===== src/rtl/fft_pkg.sv =====
// Shared FFT helpers: base-4 digit arithmetic and reorder-buffer bank mapping.
package fft_pkg;

    localparam int unsigned LANES = 4;

    typedef enum logic {
        RD_IDLE = 1'b0,
        RD_READ = 1'b1
    } rd_state_e;

    // Number of base-4 digits in n (n is a power of 4).
    function automatic int unsigned log4n(input int unsigned n);
        int unsigned d = 0;
        for (int unsigned i = 1; i < 16; i++) begin
            if ((32'd1 << (2 * i)) <= n) d = i;
        end
        return d;
    endfunction

    // Reverse the j low base-4 digits of x.
    function automatic int unsigned digrev(input int unsigned x, input int unsigned j);
        int unsigned r = 0;
        int unsigned v = x;
        for (int unsigned i = 0; i < 16; i++) begin
            if (i < j) begin
                r = (r << 2) | (v & 32'd3);
                v = v >> 2;
            end
        end
        return r;
    endfunction

    // Bank holding a bin with top digit t and low digit d.
    function automatic int unsigned bank_of(input int unsigned t, input int unsigned d);
        return (t + d) & 32'd3;
    endfunction

    // Bank-local address {half, t, middle digits}; mid_digits may be zero.
    function automatic int unsigned addr_of(input int unsigned half, input int unsigned t,
                                            input int unsigned m, input int unsigned mid_digits);
        return (half << (2 * mid_digits + 2)) | (t << (2 * mid_digits)) | m;
    endfunction

endpackage


===== src/rtl/reorder_bank_ram.sv =====
// Simple dual-port bank: one write port, one registered synchronous read port.
module reorder_bank_ram #(
    parameter int unsigned ADDR_W = 3,
    parameter int unsigned DW     = 64
) (
    input  logic              clock,
    input  logic              reset,
    input  logic              wr_en,
    input  logic [ADDR_W-1:0] wr_addr,
    input  logic [DW-1:0]     wr_data,
    input  logic              rd_en,
    input  logic [ADDR_W-1:0] rd_addr,
    output logic [DW-1:0]     rd_data
);

    localparam int unsigned DEPTH = 32'd1 << ADDR_W;

    logic [DW-1:0] mem [DEPTH];

    // Storage write; contents are never cleared.
    always_ff @(posedge clock) begin
        if (wr_en) mem[wr_addr] <= wr_data;
    end

    // Read register holds its value when idle so downstream data stays stable.
    always_ff @(posedge clock) begin
        if (reset) begin
            rd_data <= '0;
        end else if (rd_en) begin
            rd_data <= mem[rd_addr];
        end
    end

endmodule


===== src/rtl/fft_digit_reverse_reorder.sv =====
// Reorders base-4 digit-reversed 4-lane FFT output into natural bin order (ping-pong).
module fft_digit_reverse_reorder
    import fft_pkg::*;
#(
    parameter int unsigned WIDTH          = 32,
    parameter int unsigned Num_of_samples = 16
) (
    input  logic             clock,
    input  logic             reset,
    input  logic             input_en,
    input  logic [WIDTH-1:0] input_real_0,
    input  logic [WIDTH-1:0] input_real_1,
    input  logic [WIDTH-1:0] input_real_2,
    input  logic [WIDTH-1:0] input_real_3,
    input  logic [WIDTH-1:0] input_imag_0,
    input  logic [WIDTH-1:0] input_imag_1,
    input  logic [WIDTH-1:0] input_imag_2,
    input  logic [WIDTH-1:0] input_imag_3,
    output logic             output_en,
    output logic [WIDTH-1:0] output_real_0,
    output logic [WIDTH-1:0] output_real_1,
    output logic [WIDTH-1:0] output_real_2,
    output logic [WIDTH-1:0] output_real_3,
    output logic [WIDTH-1:0] output_imag_0,
    output logic [WIDTH-1:0] output_imag_1,
    output logic [WIDTH-1:0] output_imag_2,
    output logic [WIDTH-1:0] output_imag_3
);

    localparam int unsigned M        = log4n(Num_of_samples);
    localparam int unsigned MID      = M - 2;
    localparam int unsigned BEATS    = Num_of_samples / 4;
    localparam int unsigned CNT_W    = 2 * M - 2;
    localparam int unsigned ADDR_W   = CNT_W + 1;
    localparam int unsigned DW       = 2 * WIDTH;
    localparam int unsigned MID_MASK = (32'd1 << (2 * MID)) - 32'd1;
    localparam logic [CNT_W-1:0] CNT_LAST = CNT_W'(BEATS - 1);

    logic [DW-1:0]     in_lane     [LANES];
    logic [CNT_W-1:0]  wr_cnt_q;
    logic              wr_half_q;
    logic              frame_ready_c;
    logic [1:0]        wr_d_c;
    logic [ADDR_W-1:0] wr_addr_c   [LANES];
    logic [DW-1:0]     wr_data_c   [LANES];

    rd_state_e         state_q, state_n;
    logic [CNT_W-1:0]  rd_cnt_q, rd_cnt_n;
    logic              rd_half_q, rd_half_n;
    logic              pending_q, pending_n;
    logic              rd_en_c;
    logic [1:0]        rd_t_c;
    logic [ADDR_W-1:0] rd_addr_c;

    logic [DW-1:0]     bank_dout   [LANES];
    logic              rd_vld_q;
    logic [1:0]        rd_t_q;
    logic [DW-1:0]     out_lane_c  [LANES];

    assign in_lane[0] = {input_real_0, input_imag_0};
    assign in_lane[1] = {input_real_1, input_imag_1};
    assign in_lane[2] = {input_real_2, input_imag_2};
    assign in_lane[3] = {input_real_3, input_imag_3};

    assign frame_ready_c = input_en && (wr_cnt_q == CNT_LAST);

    // Write-side beat counter and ping-pong half select.
    always_ff @(posedge clock) begin
        if (reset) begin
            wr_cnt_q  <= '0;
            wr_half_q <= 1'b0;
        end else if (input_en) begin
            if (wr_cnt_q == CNT_LAST) begin
                wr_cnt_q  <= '0;
                wr_half_q <= ~wr_half_q;
            end else begin
                wr_cnt_q <= wr_cnt_q + CNT_W'(1);
            end
        end
    end

    // Write crossbar: lane l of beat b goes to bank (l+d) mod 4 at {half, l, middle digits}.
    always_comb begin
        int unsigned rev;
        int unsigned mid;
        logic [1:0]  lane;
        rev    = digrev(32'(wr_cnt_q), M - 1);
        mid    = (rev >> 2) & MID_MASK;
        wr_d_c = wr_cnt_q[CNT_W-1 -: 2];
        lane   = '0;
        for (int unsigned j = 0; j < LANES; j++) begin
            lane                = 2'(j) - wr_d_c;
            wr_addr_c[2'(j)]    = ADDR_W'(addr_of(32'(wr_half_q), 32'(lane), mid, MID));
            wr_data_c[2'(j)]    = in_lane[lane];
        end
    end

    // Read FSM state register.
    always_ff @(posedge clock) begin
        if (reset) begin
            state_q   <= RD_IDLE;
            rd_cnt_q  <= '0;
            rd_half_q <= 1'b0;
            pending_q <= 1'b0;
        end else begin
            state_q   <= state_n;
            rd_cnt_q  <= rd_cnt_n;
            rd_half_q <= rd_half_n;
            pending_q <= pending_n;
        end
    end

    // Read FSM next state: chain frames back to back, idle when nothing is waiting.
    always_comb begin
        state_n   = state_q;
        rd_cnt_n  = rd_cnt_q;
        rd_half_n = rd_half_q;
        pending_n = pending_q;
        case (state_q)
            RD_IDLE: begin
                if (frame_ready_c) begin
                    state_n   = RD_READ;
                    rd_cnt_n  = '0;
                    rd_half_n = wr_half_q;
                end
            end
            RD_READ: begin
                if (rd_cnt_q == CNT_LAST) begin
                    if (pending_q || frame_ready_c) begin
                        rd_cnt_n  = '0;
                        rd_half_n = ~rd_half_q;
                        pending_n = pending_q && frame_ready_c;
                    end else begin
                        state_n = RD_IDLE;
                    end
                end else begin
                    rd_cnt_n = rd_cnt_q + CNT_W'(1);
                    if (frame_ready_c) pending_n = 1'b1;
                end
            end
            default: state_n = RD_IDLE;
        endcase
    end

    // Read address is common to all banks: {half, top digit of beat, middle digits}.
    assign rd_en_c   = (state_q == RD_READ);
    assign rd_t_c    = rd_cnt_q[CNT_W-1 -: 2];
    assign rd_addr_c = ADDR_W'(addr_of(32'(rd_half_q), 32'(rd_t_c),
                                       32'(rd_cnt_q) & MID_MASK, MID));

    for (genvar g = 0; g < LANES; g++) begin : g_bank
        reorder_bank_ram #(
            .ADDR_W (ADDR_W),
            .DW     (DW)
        ) u_ram (
            .clock   (clock),
            .reset   (reset),
            .wr_en   (input_en),
            .wr_addr (wr_addr_c[g]),
            .wr_data (wr_data_c[g]),
            .rd_en   (rd_en_c),
            .rd_addr (rd_addr_c),
            .rd_data (bank_dout[g])
        );
    end

    // Read crossbar: output lane l takes bank (t+l) mod 4, t delayed to match the RAM read.
    always_comb begin
        for (int unsigned l = 0; l < LANES; l++) begin
            out_lane_c[2'(l)] = bank_dout[2'(bank_of(32'(rd_t_q), l))];
        end
    end

    // Output stage: valid follows the read pipeline, data registers update every cycle.
    always_ff @(posedge clock) begin
        if (reset) begin
            rd_vld_q      <= 1'b0;
            rd_t_q        <= '0;
            output_en     <= 1'b0;
            output_real_0 <= '0;
            output_real_1 <= '0;
            output_real_2 <= '0;
            output_real_3 <= '0;
            output_imag_0 <= '0;
            output_imag_1 <= '0;
            output_imag_2 <= '0;
            output_imag_3 <= '0;
        end else begin
            rd_vld_q      <= rd_en_c;
            rd_t_q        <= rd_t_c;
            output_en     <= rd_vld_q;
            output_real_0 <= out_lane_c[0][DW-1 -: WIDTH];
            output_real_1 <= out_lane_c[1][DW-1 -: WIDTH];
            output_real_2 <= out_lane_c[2][DW-1 -: WIDTH];
            output_real_3 <= out_lane_c[3][DW-1 -: WIDTH];
            output_imag_0 <= out_lane_c[0][WIDTH-1:0];
            output_imag_1 <= out_lane_c[1][WIDTH-1:0];
            output_imag_2 <= out_lane_c[2][WIDTH-1:0];
            output_imag_3 <= out_lane_c[3][WIDTH-1:0];
        end
    end

endmodule


===== config.mk =====
export PLATFORM = ihp-sg13g2
export DESIGN_NAME = fft_digit_reverse_reorder
export DESIGN_NICKNAME = d
export VERILOG_FILES = /design/src/rtl/fft_pkg.sv /design/src/rtl/reorder_bank_ram.sv /design/src/rtl/fft_digit_reverse_reorder.sv
export SDC_FILE = /design/constraint.sdc
export NUM_CORES = 2
export LEC_CHECK = 0
export ABC_AREA = 1
export BUFFER_PORTS_ARGS = -buffer_cell sg13g2_buf_2
export CAP_MARGIN = 25
export CORE_MARGIN = 20
export CORE_UTILIZATION = 60
export CTS_BUF_LIST = sg13g2_buf_4 sg13g2_buf_8 sg13g2_buf_16
export CTS_CLUSTER_SIZE = 8
export DETAILED_ROUTE_END_ITERATION = 16
export PLACE_DENSITY = 0.81
export SYNTH_ARGS = -nofsm -noshare
export SYNTH_HDL_FRONTEND = slang
export SYNTH_SLANG_ARGS = --single-unit

===== constraint.sdc =====
create_clock -name clock -period 1.3 [get_ports clock]
set_input_delay 0 -clock clock [delete_from_list [all_inputs] [get_ports clock]]
set_output_delay 0 -clock clock [all_outputs]
set_load 0.05 [all_outputs]

# Yosys cells after proc, flatten, opt, wreduce, memory -nomap -nowiden
# Memories as Yosys holds them, arrays and structs flattened. A register that Yosys moved wholly into a read port is not among the register bits.
# Index checks and enable logic that the tools add are counted.
[op_classes]
add_sub_neg = 9
magnitude_cmp = 8
n_eq_ne = 7
muxes = 42
bitwise_logic = 16
reduce_logical = 8
[ops]
columns = ["op", "count"]
rows = [
  ["binary-select mux 64 bit (select 2 bit)", 8],
  ["two-way mux 64 bit", 16],
  ["greater-or-equal comparator 3 bit, second input constant", 8],
  ["inverter 2 -> 3 bit", 8],
  ["bitwise OR 3 x 2 -> 3 bit", 5],
  ["two-way mux 1 bit", 11],
  ["two-way mux 2 bit", 4],
  ["adder 2 x 1 -> 2 bit, second input constant", 3],
  ["inequality test 2 x 1 -> 1 bit, second input constant", 3],
  ["AND reduction 3 bit", 2],
  ["adder 2 bit, second input constant", 2],
  ["equality test 2 bit, second input constant", 2],
  ["one-hot mux 1 bit (2 select lines)", 2],
  ["one-hot mux 2 bit (2 select lines)", 1],
  ["AND reduction 2 bit", 2],
  ["subtractor 1 x 2 -> 2 bit, first input constant", 2],
  ["subtractor 2 bit, first input constant", 2],
  ["inequality test 3 x 2 -> 1 bit, second input constant", 1],
  ["inverter 1 bit", 3],
  ["logical AND 1 bit", 2],
  ["inequality test 2 bit, second input constant", 1],
  ["nonzero test 2 bit", 1],
  ["logical OR 1 bit", 1],
]
[word_totals]
regBits = 268
mem_bits_rw = 2048
in_bits = 259
mem_count = 4
[memory_table]
columns = ["memory", "depth", "width", "read_ports", "rd_clocked_by_memory_dff", "write_ports", "line", "rtl"]
rows = [
  ["g_bank[0].u_ram.mem", 8, 64, 1, 1, 1, "reorder_bank_ram.sv:18", "logic [DW-1:0] mem [DEPTH];"],
  ["g_bank[1].u_ram.mem", 8, 64, 1, 1, 1, "reorder_bank_ram.sv:18", ""],
  ["g_bank[2].u_ram.mem", 8, 64, 1, 1, 1, "reorder_bank_ram.sv:18", ""],
  ["g_bank[3].u_ram.mem", 8, 64, 1, 1, 1, "reorder_bank_ram.sv:18", ""],
]

# Longest topological paths before layout
[depth]
depth_word = 6
mapped_depth = 13

# By module
# A second synthesis with hierarchy kept.
[unflattened]
cells_unflattened = 16740
area_unflattened_um2 = 270586.9
[modules_own_cells]
columns = ["mod", "instances", "cells_each", "area_each_um2"]
rows = [
  ["reorder_bank_ram", 4, 3399, 57806.8],
  ["fft_digit_reverse_reorder", 1, 3144, 39359.8],
]

# Worst setup path after synthesis
# No wires, ideal clock.
[synth_path]
kind = "reg2reg"
startpoint = "register wr_cnt_q[0]"
endpoint = "memory g_bank[0].u_ram.mem[0][40]"
setup_time_ns = 0.127
arrival_ns = 1.000
t_required_ns = 1.173
path_slack_ns = 0.174
stages_incl_launch_ff = 9
period_less_slack_ns = 1.126
cell_sequence = "dfrbpq_1 buf_16 xor2_1 buf_4 buf_8 buf_8 mux2_1 buf_4 o21ai_1"
[synth_via]
elab_chain_len = 5
[synth_rtl]
columns = ["item", "line", "rtl"]
rows = [
  ["start, declared", "fft_digit_reverse_reorder.sv:40", "logic [CNT_W-1:0] wr_cnt_q;"],
  ["start signal, assigned", "fft_digit_reverse_reorder.sv:77", "wr_cnt_q <= wr_cnt_q + CNT_W'(1);"],
  ["subtractor 1 x 2 -> 2 bit (*)", "fft_digit_reverse_reorder.sv:92", "lane = 2'(j) - wr_d_c;"],
  ["inverter 2 -> 3 bit (not written as such)", "fft_digit_reverse_reorder.sv:94", "wr_data_c[2'(j)] = in_lane[lane];"],
  ["binary-select mux 64 bit (select 2 bit)", "fft_digit_reverse_reorder.sv:94", ""],
  ["two-way mux 64 bit (not written as such) (2 in a row)", "fft_digit_reverse_reorder.sv:94", ""],
  ["end, declared", "reorder_bank_ram.sv:18", ""],
]
# Mark *: on every way between the ends. The rest lies on a longest branch, timed or not. The select of a mux whose other input is x is not followed.

# Final worst setup path
[layout_path]
startpoint = "register wr_cnt_q[0]"
endpoint = "memory g_bank[0].u_ram.mem[3][45]"
# The elaborated chain is that of the path after synthesis.

==> summary.txt <==
failing checks: fanout limit, setup timing
Metal4 usage: 3.59%
I/O pin total: 516
dpl cells: 19490
Clk Latency, worst-skew pair: 0.48 ns
wl on Metal2: 335000 µm
DRT Pass-1 Iters: 6
max-fanout violation count: 1
clock buffer depth: 4
Hold Violations, Final: 0
via count: 138550
Die ar.: 449000 µm²
relative slew slack: 82.5%
average size of a mapped cell: 15.8 µm²
grt Metal3 use: 30.2%
post-DR vias/cell: 6.76
Die X: 670 µm
GPL Wtd Cong: 0.676
CP required: 1.58 ns
DPL Wire Length: 509000 µm
worst-margin pin slew: 0.438 ns
Layout area overhead: 33.3%
htree depth: 6
Synth Register Bits: 2572
slowest CP cell: dfrbpq_2
worst setup margin: -0.330 ns
Worst Hold Class: in -> reg
Die Ht: 670 µm
Worst-path clk slew: 0.03 ns
Starting Density: 60.3%
RSZ-0062 raised after global routing: yes
global route hottest layer: Metal2
fin crit period: 1.63 ns
Slew Viols, Final: 0
Rows: 166
Top cell by count, worst path: buf_16
Worst VDD drop: 33100 µV
Core ar.: 395000 µm²
TritonCTS clock tree: done
Root Driver: buf_16
first-pass GRT wire length: 1000000 µm
commonest non-fill, non-tap cell in the layout: nand2_1
arrival time worst endpoint: 1.91 ns
tap cell count: 0
crit-path max FO: 8
initial antenna violation count: 9
Metal4 wire len: 133000 µm
Setup Viol. Count Final: 2374
r2r setup slk: -0.33 ns
CP top delay family: buffers and inverters
TritonCTS Buffers: 403
max frequency: 0.613 GHz
Metal2 usage: 44.9%
IO Port Bufs: 515
most frequent cells in the layout: nand2_1 (3973), tiehi (2572), dfrbpq_1 (2565)
share of layout cells above drive strength 1: 17.1%
Cell Area, Synth: 238000 µm²
largest stage delay on the critical path: 0.27 ns
leakage power: 8.24 µW
DRT iter0 DRCs: 16444
vias in the first global route: 119791
crit-path cells: xor2_1 -> buf_4 -> buf_16 -> buf_16 -> buf_8 -> buf_16 -> mux2_1 -> buf_8 -> o21ai_1
routed length per instance: 39.3 µm
NumNets Final: 20714
worst hold slack: 0.148 ns
PwrDens: 714 nW/µm²
Buf/Inv on CP: 6
startpoint types: flip-flop
outcome: finished, violations left
clock skew: 0.0218 ns
sequential area share after synthesis: 52.9%
largest net degree at the start of global routing: 17
DRC viols: 0
Congestion Overflow GR: 0
post-synthesis instance total: 15096
drt total wl: 804000 µm
max cap viols: 0
Worst setup EP type: flip-flop
Tot GR Track Use: 19.4%
Post-DRT Antenna Nets: 0
YS warnings: 1
CTS sink cnt: 2572
crit path kind: reg -> reg
final period utilization: 125%
Metal3 Routed Length: 325000 µm
library cells used by synthesis: 27
non-filler cells in the finished layout: 20483
[routing by layer]
layer | up-vias | share of wire [%]
Metal5 | - | 1.4
Metal4 | 648 | 17
Metal3 | 13980 | 40
Metal2 | 64507 | 42
Metal1 | 59415 | -
[what timing repair did]
action / in CTS / in global routing
gates cloned: 0 / 0
gates resized for setup: 480 / 866
setup buffers: 116 / 228
hold buffers: 243 / 0
endpoints found under the setup margin: 2313 / 2433
pin swaps: 125 / 233
endpoints found under the hold margin: 1978 / 0
[through the flow]
step | setup WS [ns] | instance area [µm²] | utilization, % | TNS [ns] | total power, µW
after floorplan | 0.174 | 257000 | - | 0 | 141000
after global placement | -0.411 | 280000 | 71.0 | -209.23 | 148000
after detailed placement | -0.422 | 281000 | 71.0 | -304.30 | 149000
after CTS | -0.129 | 308000 | 78.0 | -76.55 | 220000
after global routing | -0.343 | 318000 | 80.4 | -391.82 | 231000
final | -0.330 | 318000 | 80.4 | -293.53 | 227000
[cell usage after synthesis]
cell type | instances | area, µm²
nand2_1 | 4117 | 29900
dfrbpq_1 | 2572 | 126000
o21ai_1 | 2371 | 21500
a21oi_1 | 1129 | 10200
nor2_1 | 798 | 5790
nand2b_1 | 782 | 7090
nand3_1 | 780 | 7080
buf_4 | 614 | 8910
inv_1 | 496 | 2700
buf_2 | 420 | 3810
nor2b_1 | 314 | 2850
buf_8 | 284 | 6700
mux2_1 | 128 | 2320
a22oi_1 | 109 | 1180
buf_1 | 101 | 733
nor3_1 | 22 | 200
a21oi_2 | 20 | 290
buf_16 | 18 | 816
inv_2 | 5 | 36.3
inv_4 | 4 | 43.5
nand2_2 | 3 | 32.7
nor2_2 | 3 | 32.7
xor2_1 | 2 | 29.0
a221oi_1 | 1 | 14.5
and2_1 | 1 | 9.07
nor2b_2 | 1 | 12.7
tiehi | 1 | 7.26
[registers in the layout, summed over array words and instances, names as in the netlist]
name and count:
g_bank.u_ram.mem 2048, g_bank.u_ram.rd_data 256, output_en 1, output_imag_0 32, output_imag_1 32, output_imag_2 32, output_imag_3 32, output_real_0 32
output_real_1 32, output_real_2 32, output_real_3 32, pending_q 1, rd_cnt_q 2, rd_en_c 1, rd_half_q 1, rd_t_q 2
rd_vld_q 1, wr_cnt_q 2, wr_half_q 1
[area by class of cell]
class	count	area (µm²)
Sequential cell	2572	126000
Multi-Input combinational cell	10581	90300
Fill cell	12472	77400
Timing Repair Buffer	3820	61200
Tie cell	2572	18700
Clock buffer	409	18600
Inverter	505	2840
Antenna cell	23	125
Clock inverter	1	10.9
[kinds of logic after synthesis]
group           after synthesis  synth area share, %
simple gates               6821                 22.2
compound gates             3630                 13.9
flops                      2572                 52.9
buf+inv                    1942                 9.97
mux                         128                0.974
xor+xnor                      2               0.0122
other cells                   1              0.00305
[where the power goes]
part	internal (µW)	switching, µW	total [µW]
registers	123000	5020	128000
clock network	45800	26000	71900
logic	11800	15200	27000
[path summary, 6_finish.rpt]
check                                             from                                    to  depth (start not counted)
setup / recovery              wr_cnt_q[0]$_SDFFE_PP0P_  g_bank[0].u_ram.mem[3][45]$_DFFE_PP_                          9
hold / removal                        input_real_1[31]  g_bank[0].u_ram.mem[4][63]$_DFFE_PP_                          7
setup reg to reg              wr_cnt_q[0]$_SDFFE_PP0P_  g_bank[0].u_ram.mem[3][45]$_DFFE_PP_                          9
hold reg to reg   g_bank[3].u_ram.mem[0][11]$_DFFE_PP_  g_bank[3].u_ram.mem[0][11]$_DFFE_PP_                          2
[worst min-delay path: stages]
cell and delay [ns]:
buf_2 0.06, inv_1 0.09, nand2_1 0.07, o21ai_1 0.07
mux2_2 0.14, buf_8 0.09, o21ai_1 0.05
No activity file was read; power rests on OpenSTA's default activity.
